--- config.mk ---
export PLATFORM = asap7
export DESIGN_NAME = mem_exception_stage
export DESIGN_NICKNAME = d
export VERILOG_FILES = /design/src/rtl/mem_exception_stage.sv
export SDC_FILE = /design/constraint.sdc
export NUM_CORES = 1
export LEC_CHECK = 0
export BUFFER_PORTS_ARGS = -buffer_cell BUFx2_ASAP7_75t_R
export CAP_MARGIN = 5
export CORE_MARGIN = 2.5
export CORE_UTILIZATION = 25
export CORNER = TC
export DETAILED_ROUTE_END_ITERATION = 10
export GPL_TIMING_DRIVEN = 1
export PLACE_DENSITY = 0.55
export REMOVE_ABC_BUFFERS = 1
export SYNTH_ARGS = -nofsm -noshare
export SYNTH_HDL_FRONTEND = slang
export SYNTH_SLANG_ARGS = --single-unit
--- constraint.sdc ---
# times in ps, capacitances in fF
create_clock -name clock_i -period 1420 [get_ports clock_i]
set_clock_uncertainty 10 [all_clocks]
set_input_delay 142 -clock clock_i [delete_from_list [all_inputs] [get_ports clock_i]]
set_output_delay 142 -clock clock_i [all_outputs]
set_load 2 [all_outputs]
--- src/rtl/mem_exception_stage.sv ---
// EX/MEM pipeline register with data-alignment exception collection and squash control.
// Optional macro MEM_ALIGN_CHECK_EN enables AdEL/AdES (bits 26/25) generation.
module mem_exception_stage #(
  parameter logic [31:0] RESET_PC = 32'hbfc0_0000
) (
  input  logic        clock_i,
  input  logic        reset_i,
  input  logic        stall_i,
  input  logic        flush_i,
  input  logic        ex_valid_i,
  input  logic [31:0] ex_pc_i,
  input  logic        ex_is_branch_i,
  input  logic [31:0] ex_exception_type_i,
  input  logic [3:0]  ex_mem_op_i,
  input  logic [31:0] ex_mem_addr_i,
  input  logic [31:0] ex_wdata_i,
  output logic        valid_o,
  output logic [31:0] exception_type_o,
  output logic [31:0] pc_o,
  output logic [31:0] exception_addr_o,
  output logic        now_in_delayslot_o,
  output logic        mem_en_o,
  output logic [3:0]  mem_we_o,
  output logic [31:0] mem_addr_o,
  output logic [31:0] mem_wdata_o
);
  localparam logic [0:0] RUN    = 1'b0;
  localparam logic [0:0] SQUASH = 1'b1;

  localparam logic [3:0] OP_LB = 4'd1, OP_LBU = 4'd2, OP_LH = 4'd3, OP_LHU = 4'd4,
                         OP_LW = 4'd5, OP_SB = 4'd6, OP_SH = 4'd7, OP_SW = 4'd8;

  logic [0:0]  state;
  logic        valid_r, ds_r, prev_branch;
  logic [31:0] pc_r, addr_r, wdata_r;
  logic [4:0]  exc_hi;   // upstream bits 31..27
  logic        exc_eret; // upstream bit 0
  logic [3:0]  op_r;

  logic        is_load, is_store, adel, ades, run;
  logic [31:0] vec;
  logic [3:0]  strb;
  logic        unused;

  assign unused = ^ex_exception_type_i[26:1];

  always_ff @(posedge clock_i or posedge reset_i) begin
    if (reset_i) begin
      state       <= RUN;
      valid_r     <= 1'b0;
      ds_r        <= 1'b0;
      prev_branch <= 1'b0;
      pc_r        <= RESET_PC;
      addr_r      <= '0;
      wdata_r     <= '0;
      exc_hi      <= '0;
      exc_eret    <= 1'b0;
      op_r        <= '0;
    end else if (flush_i) begin
      state       <= RUN;
      valid_r     <= 1'b0;
      ds_r        <= 1'b0;
      prev_branch <= 1'b0;
      exc_hi      <= '0;
      exc_eret    <= 1'b0;
      op_r        <= '0;
    end else if (!stall_i) begin
      // An exception leaves the stage on this edge; everything behind it becomes a bubble.
      if (state == RUN && |vec) state <= SQUASH;
      valid_r  <= ex_valid_i && (state == RUN);
      ds_r     <= prev_branch && ex_valid_i;
      if (ex_valid_i && state == RUN) prev_branch <= ex_is_branch_i;
      pc_r     <= ex_pc_i;
      addr_r   <= ex_mem_addr_i;
      wdata_r  <= ex_wdata_i;
      exc_hi   <= ex_exception_type_i[31:27];
      exc_eret <= ex_exception_type_i[0];
      op_r     <= ex_mem_op_i;
    end
  end

  assign is_load  = (op_r >= OP_LB) && (op_r <= OP_LW);
  assign is_store = (op_r >= OP_SB) && (op_r <= OP_SW);

`ifdef MEM_ALIGN_CHECK_EN
  logic misaligned;
  assign misaligned = (((op_r == OP_LH) || (op_r == OP_LHU) || (op_r == OP_SH)) && addr_r[0]) ||
                      (((op_r == OP_LW) || (op_r == OP_SW)) && (addr_r[1:0] != 2'b00));
  // A fetch fault on the same instruction wins over any data-side fault.
  assign adel = valid_r && is_load  && misaligned && !exc_hi[4];
  assign ades = valid_r && is_store && misaligned && !exc_hi[4];
`else
  assign adel = 1'b0;
  assign ades = 1'b0;
`endif

  assign vec = valid_r ? {exc_hi, adel, ades, 24'd0, exc_eret} : 32'd0;
  assign run = (state == RUN);

  assign valid_o            = valid_r && run;
  assign exception_type_o   = run ? vec : 32'd0;
  assign pc_o               = pc_r;
  assign now_in_delayslot_o = ds_r;
`ifdef MEM_ALIGN_CHECK_EN
  assign exception_addr_o   = (run && (adel || ades)) ? addr_r : 32'd0;
`else
  assign exception_addr_o   = 32'd0;
`endif

  assign mem_en_o   = valid_r && (is_load || is_store) && (vec == 32'd0) && run;
  assign mem_addr_o = {addr_r[31:2], 2'b00};

  always_comb begin
    strb        = 4'b0000;
    mem_wdata_o = wdata_r;
    case (op_r)
      OP_SB: begin
        strb        = 4'b0001 << addr_r[1:0];
        mem_wdata_o = {4{wdata_r[7:0]}};
      end
      OP_SH: begin
        strb        = 4'b0011 << {addr_r[1], 1'b0};
        mem_wdata_o = {2{wdata_r[15:0]}};
      end
      OP_SW:   strb = 4'b1111;
      default: strb = 4'b0000;
    endcase
  end

  assign mem_we_o = mem_en_o ? strb : 4'b0000;

endmodule
==> metrics.md, run 1 <==
| Metric | Value |
|---|---|
| Number of synthesis warnings | `1` |
| LEAKAGE | `approximately 70 nW` |
| Sw frac | `34.0%` |
| Clock root cell | `BUFx4` |
| Seq pwr share | `46.8%` |
| Cell mode on critical path | `OA21x2` |
| Worst hold endpoint | `pc_o[20]$_DFFE_PP0P_` |
| Resized Gates After CTS | `0` |
| Simple-gate share of the synthesized area | `17.3%` |
| Post-synth top area cell | `DFFASRHQNx1` |
| # setup viols final | `0` |
| Final min period | `521 ps` |
| Netlist cell types | `24` |
| DRT antenna net count | `0` |
| Share of the synthesized area in the top cell type | `48.1%` |
| CTS tree | `done` |
| Power Density | `2010 nW/um2` |
| Max-slew violation count | `0` |
| Synthesized flop and latch total | `110` |
| H-tree depth | `3` |
| Filler Cells Inserted | `1,648` |
| Adder-cell share of the synthesized area | `0%` |
| Xor/xnor share of the synthesized area | `0%` |
| Crit start category | `register` |
| Worst Setup End Kind | `output port` |
| Initial drt markers | `145` |
| R2R cell count | `4` |
| Worst vdd ir | `between 0.5 and 0.6 mV` |
| Synth area leaders | `DFFASRHQNx1 (48%), OA21x2 (13%), NAND2x1 (11%)` |
| Clk pwr share | `23.0%` |
| Largest net degree at the start of global routing | `109` |
| Sequential cell area | `41.7 um2` |
| Number of diodes | `0` |
| Place WS | `about 970 ps` |
| Area delta synth->final | `21.6%` |
| Initial core utilization | `25.4%` |
| FF-to-FF setup slack | `1138 ps` |
| Drt total wl | `approximately 2.4 mm` |
| Critical Path AT | `369 ps` |
| Clk buf depth | `2` |
| Switch Pwr | `slightly above 0.00007 W` |
| Setup WS post-layout | `899 ps` |
| Crit path max-delay cell type | `DFFASRHQNx1` |
| Sequential-to-total area share from yosys stat | `48.1%` |
| All-Layer GR Usage | `5.22%` |
| Critical Path Fanout Max | `19` |
| FF-to-FF Start | `op_r[0]$_DFFE_PP0P_` |
| Status | `finished, final reports clean` |
| Fin crit share | `36.7%` |
| Vias/cell | `between 5 and 6` |
| GPL Wtd Cong | `0.519` |
| Full die area | `roughly 560 um2` |
| Reg2reg end | `op_r[0]$_DFFE_PP0P_` |
| Hold path cells | `2` |
| DP HPWL | `roughly 1.9 mm` |
| Fmax | `1920 MHz` |
| Vias | `about 6,000` |
| Main combinational cell family by area after synthesis | `compound AO/OA/AOI/OAI gates` |
| Setup_tns | `0 ps` |
| Synthesized area | `86.8 um2` |
| Post-CTS setup buffers | `0` |
| Number of global-route vias before repair | `5,619` |
| Cell count after synthesis | `~650` |
| First-pass GRT wire length | `3.52 mm` |
| Nets | `1,062` |
| Clock transition at path regs | `31 ps` |
| Worst-Margin Slew | `between 200 and 250 ps` |
| Rel. slew slack | `29.8%` |
| Avg Inst Size Synth | `0.133 um2` |
| Die X | `approximately 24 um` |
| Compound-Gate Fraction of Synth Area | `between 15 and 20%` |
| Most common cell after layout, fill and taps aside | `BUFx2` |
| Worst Setup Path Type | `register to output port` |
| Num CTS Buffers | `9` |
| Worst EP required | `1268 ps` |
| Worst Hold Class | `register to register` |
| Hold buffer count at CTS | `0` |
| RSZ-0062 raised after global routing | `no` |
| Critical-path cell list | `INVx2, OA21x2, AND3x1, OA21x2, BUFx2` |
| Combinational share of power | `30.2%` |
| Die Y | `~24 um` |
| Routed len/inst | `2.30 um` |
| Worst-skew pair later-pin latency | `70 ps` |
| Core area | `approximately 340 um2` |
| Hold wc startpoint | `pc_o[20]$_DFFE_PP0P_` |
| I/O pin count | `305` |
| Commonest cells after routing, fill and taps aside | `BUFx2 (218), NAND2x1 (114), OA21x2 (112)` |
| Clock Sinks | `110` |
| Row count | `68` |
| Area of the multi-input gates | `roughly 30 um2` |
| Fraction of layout cells with a size suffix above 1 | `about two fifths` |
| # DRC | `0` |
| Drt first pass iters | `4` |
| Number of max-cap violations | `0` |
| Final hold viol count | `0` |
| Buffers added on ports | `between 200 and 250` |
| Int Power | `0.000140 W` |
| Max stage delay on crit path | `approximately 110 ps` |
| Overflow after GRT | `0` |
==> synthesized netlist by cell type, drive strengths merged <==
| cell | instances |
|---|---|
| OR3 | 3 |
| BUF | 128 |
| NOR2 | 6 |
| AO21 | 18 |
| TIELO | 1 |
| OA211 | 11 |
| OR2 | 1 |
| AND2 | 21 |
| NAND2 | 115 |
| INV | 95 |
| OA21 | 112 |
| TIEHI | 1 |
| AOI21 | 9 |
| AND4 | 1 |
| DFFASRHQN | 110 |
| AND3 | 20 |
==> how the worst max path moves through the flow <==
| stage | depth (start not counted) | startpoint | end |
|---|---|---|---|
| 5_1_grt | 5 | op_r[0]$_DFFE_PP0P_ | mem_we_o[0] |
| 2_1_floorplan | 1 | reset_i | pc_o[22]$_DFFE_PP1P_ |
| 3_5_place_dp | 5 | op_r[0]$_DFFE_PP0P_ | mem_we_o[0] |
| 4_1_cts | 5 | op_r[0]$_DFFE_PP0P_ | mem_we_o[0] |
| 6_report | 5 | op_r[0]$_DFFE_PP0P_ | mem_we_o[0] |
| 3_3_place_gp | 5 | op_r[0]$_DFFE_PP0P_ | mem_we_o[1] |
==> kinds of logic (layout without fill, tap and decap cells) <==
| group | after synthesis | count (layout) |
|---|---|---|
| simple gates | 167 | 167 |
| flops | 110 | 110 |
| buf+inv | 223 | 330 |
| other cells | 2 | 170 |
| compound gates | 150 | 150 |
==> power by group through the flow <==
stage	registers [W]	clock network, W	logic, W
2_1_floorplan	0.000101	0	0.0000435
3_3_place_gp	0.000102	0	0.0000643
3_5_place_dp	0.000102	0	0.0000647
4_1_cts	0.0000995	0.0000508	0.0000648
5_1_grt	0.000100	0.0000532	0.0000684
6_report	0.0000994	0.0000489	0.0000640
==> worst max-delay path, delay by kind of cell, from the launching register on <==
kind | cells | cell delay, ps
AND/OR/NAND/NOR | 1 | 25
AO/OA/AOI/OAI | 2 | 62
flip-flops | 1 | 112
buffers and inverters | 2 | 95
==> per-stage QoR <==
step | area, um2 | cells | util (%) | hold slack, ps | total power (W)
after floorplan | 83.7 | 692 | - | 59.0 | 0.000145
after global placement | 104 | 1049 | 30.5 | 59.9 | 0.000166
after detailed placement | 104 | 1049 | 30.5 | 60.3 | 0.000166
after CTS | 106 | 1063 | 30.9 | 58.7 | 0.000215
after global routing | 106 | 1063 | 30.9 | 59.6 | 0.000222
final | 106 | 1063 | 30.9 | 58.4 | 0.000212
==> sequential cells by signal, indices dropped and copies added, names as in the netlist <==
signal and flops:
addr_r 32, exc_eret 1, exc_hi 5, now_in_delayslot_o 1, op_r 4, pc_o 32, prev_branch 1, state 1
valid_r 1, wdata_r 32
==> per-layer routing <==
layer	global-route usage (%)	share of wire, %	vias up	wire [um]
M1	-	-	2292	-
M4	4.99	17	180	411
M6	0	0	0	0
M3	7.75	36	401	870
M7	0	0	-	0
M5	4.31	13	0	325
M2	9.47	34	3100	839
==> cell type report <==
type | count | area share [%]
clock buffers | 11 | 1.26
clock inverters | 3 | 0.207
inverters | 95 | 3.98
multi-input cells | 317 | 28.8
flip-flops and latches | 110 | 39.5
well taps | 136 | 3.76
tie cells | 170 | 7.05
repair buffers | 221 | 15.4
No activity file was read; power rests on OpenSTA's default activity.
==> run 2, diff against run 1 <==
==> constraint.sdc (replaced) <==
# times in ps, capacitances in fF
create_clock -name clock_i -period 540 [get_ports clock_i]
set_clock_uncertainty 10 [all_clocks]
set_input_delay 54 -clock clock_i [delete_from_list [all_inputs] [get_ports clock_i]]
set_output_delay 54 -clock clock_i [all_outputs]
set_load 2 [all_outputs]
==> run 2 against run 1 <==
Effect of this change: die area is the same; combinational power rose to 2.9 times the previous value; sequential share of layout area decreased by 3.3 points; critical path depth is the same; utilization up 2.8 points; highest routed layer unchanged.
==> metrics.md, run 2 (synthesis gave the netlist of run 1 again) <==
| Metric | Value |
|---|---|
| Worst-skew pair later-pin latency | `approximately 70 ps` |
| Buffers added on ports | `218` |
| Power Density | `5060 nW/um2` |
| Row count | `68` |
| Worst Hold Class | `input port to register` |
| Fin crit share | `79.5%` |
| RSZ-0062 raised after global routing | `no` |
| Crit path max-delay cell type | `DFFASRHQNx1` |
| Largest net degree at the start of global routing | `63` |
| Full die area | `approximately 560 um2` |
| Commonest cells after routing, fill and taps aside | `BUFx2 (338), NAND2x1 (114), OA21x2 (112)` |
| Sequential cell area | `41.7 um2` |
| Initial core utilization | `25.4%` |
| Worst EP required | `476 ps` |
| Die Y | `23.6 um` |
| LEAKAGE | `79.1 nW` |
| DP HPWL | `1.95 mm` |
| Power Total | `0.000582 W` |
| Nets | `1,186` |
| Number of diodes | `0` |
| WP buf/inv | `2` |
| Setup_tns | `0 ps` |
| Filler Cells Inserted | `1,639` |
| Worst-Margin Slew | `between 200 and 250 ps` |
| Worst Setup Path Type | `register to output port` |
| Worst Setup End Kind | `output port` |
| Combinational share of power | `between 30% and 40%` |
| Area of the multi-input gates | `~30 um2` |
| Worst vdd ir | `around 1.7 mV` |
| Max stage delay on crit path | `between 100 and 150 ps` |
| Core area | `between 300 and 400 um2` |
| Fmax | `2330 MHz` |
| Overflow after GRT | `0` |
| Fraction of layout cells with a size suffix above 1 | `48.6%` |
| I/O pin count | `approximately 300` |
| GPL Wtd Cong | `about 0.52` |
| Number of max-cap violations | `0` |
| Vias/cell | `5.49` |
| DRT antenna net count | `0` |
| Clock transition at path regs | `33 ps` |
| Max-slew violation count | `0` |
| Number of global-route vias before repair | `6,149` |
| Clock Sinks | `110` |
| Drt first pass iters | `2` |
| Seq pwr share | `45.0%` |
| All-Layer GR Usage | `5.42%` |
| CTS tree | `done` |
| CP delay by family, top | `flip-flops` |
| First-pass GRT wire length | `3.71 mm` |
| Final hold viol count | `0` |
| Initial drt markers | `101` |
| Vias | `6,522` |
| Critical Path Fanout Max | `19` |
| Area delta synth->final | `32.5%` |
| Die X | `23.6 um` |
| Clk pwr share | `23.3%` |
| Switch Pwr | `0.000195 W` |
| Rel. slew slack | `30.5%` |
| Clock root cell | `BUFx4` |
| Critical Path AT | `365 ps` |
| Most common cell after layout, fill and taps aside | `BUFx2` |
| # DRC | `0` |
| Status | `finished, final reports clean` |
| Final min period | `429 ps` |
| Clk buf depth | `2` |
| Num CTS Buffers | `9` |
| Critical-path cell list | `INVx2, NAND2x1, OA211x2, AO21x1, BUFx2` |
| Crit start category | `register` |
| Routed len/inst | `2.14 um` |
| Int Power | `~0.00039 W` |
| Sw frac | `33.5%` |
| H-tree depth | `3` |
| Drt total wl | `between 2 and 3 mm` |
| # setup viols final | `0` |
## run 2: worst register-to-register path: stages, from the launching register on
cell and delay, ps:
DFFASRHQNx1 114, INVx2 70, AND2x2 45, AO21x1 22, AND2x2 19
## run 2: worst paths after layout
kind,start,cells after the start,slack [ps],endpoint
max,op_r[0]$_DFFE_PP0P_,5,111,mem_wdata_o[30]
min,ex_mem_addr_i[24],3,7,addr_r[24]$_DFFE_PP0P_
max reg2reg,op_r[0]$_DFFE_PP0P_,4,261,op_r[0]$_DFFE_PP0P_
min reg2reg,pc_o[17]$_DFFE_PP0P_,2,58,pc_o[17]$_DFFE_PP0P_
max in group asynchronous,reset_i,4,368,wdata_r[26]$_DFFE_PP0P_
min in group asynchronous,reset_i,3,12,pc_o[14]$_DFFE_PP0P_
## run 2: timing repair
item	CTS	global route
hold buffers	105	14
endpoints found under the hold margin	106	20
setup buffers	0	0
gates resized for setup	0	0
## run 2: layout make-up
cell class	instances	area share, %
clock buffers	13	1.37
clock inverters	2	0.139
inverters	95	3.65
multi-input cells	317	26.4
flip-flops and latches	110	36.3
well taps	136	3.45
tie cells	170	6.47
repair buffers	345	22.2
## run 2: stage by stage
| stage | setup slack (ps) | util (%) | std cells | cell area, um2 | hold WS [ps] |
|---|---|---|---|---|---|
| 2_1_floorplan | 43.0 | - | 692 | 83.7 | 38.6 |
| 3_3_place_gp | 184 | 30.7 | 1054 | 105 | 59.9 |
| 3_5_place_dp | 184 | 30.7 | 1054 | 105 | 60.3 |
| 4_1_cts | 97.8 | 33.4 | 1174 | 114 | 0.0218 |
| 5_1_grt | 83.9 | 33.7 | 1188 | 115 | 0.0621 |
| 6_report | 111 | 33.7 | 1188 | 115 | 6.96 |
## run 2: power by group through the flow
stage | Sequential [W] | Combinational [W] | Clock, W
after floorplan | 0.000266 | 0.000114 | 0
after global placement | 0.000268 | 0.000170 | 0
after detailed placement | 0.000268 | 0.000171 | 0
after CTS | 0.000262 | 0.000185 | 0.000141
after global routing | 0.000263 | 0.000197 | 0.000147
final | 0.000262 | 0.000185 | 0.000136
## run 2: layer usage
layer	wire length, um	global-route usage (%)
M2	908	10.5
M3	1050	9.28
M4	366	4.13
M5	217	3.12
M6	0	0
M7	0	0
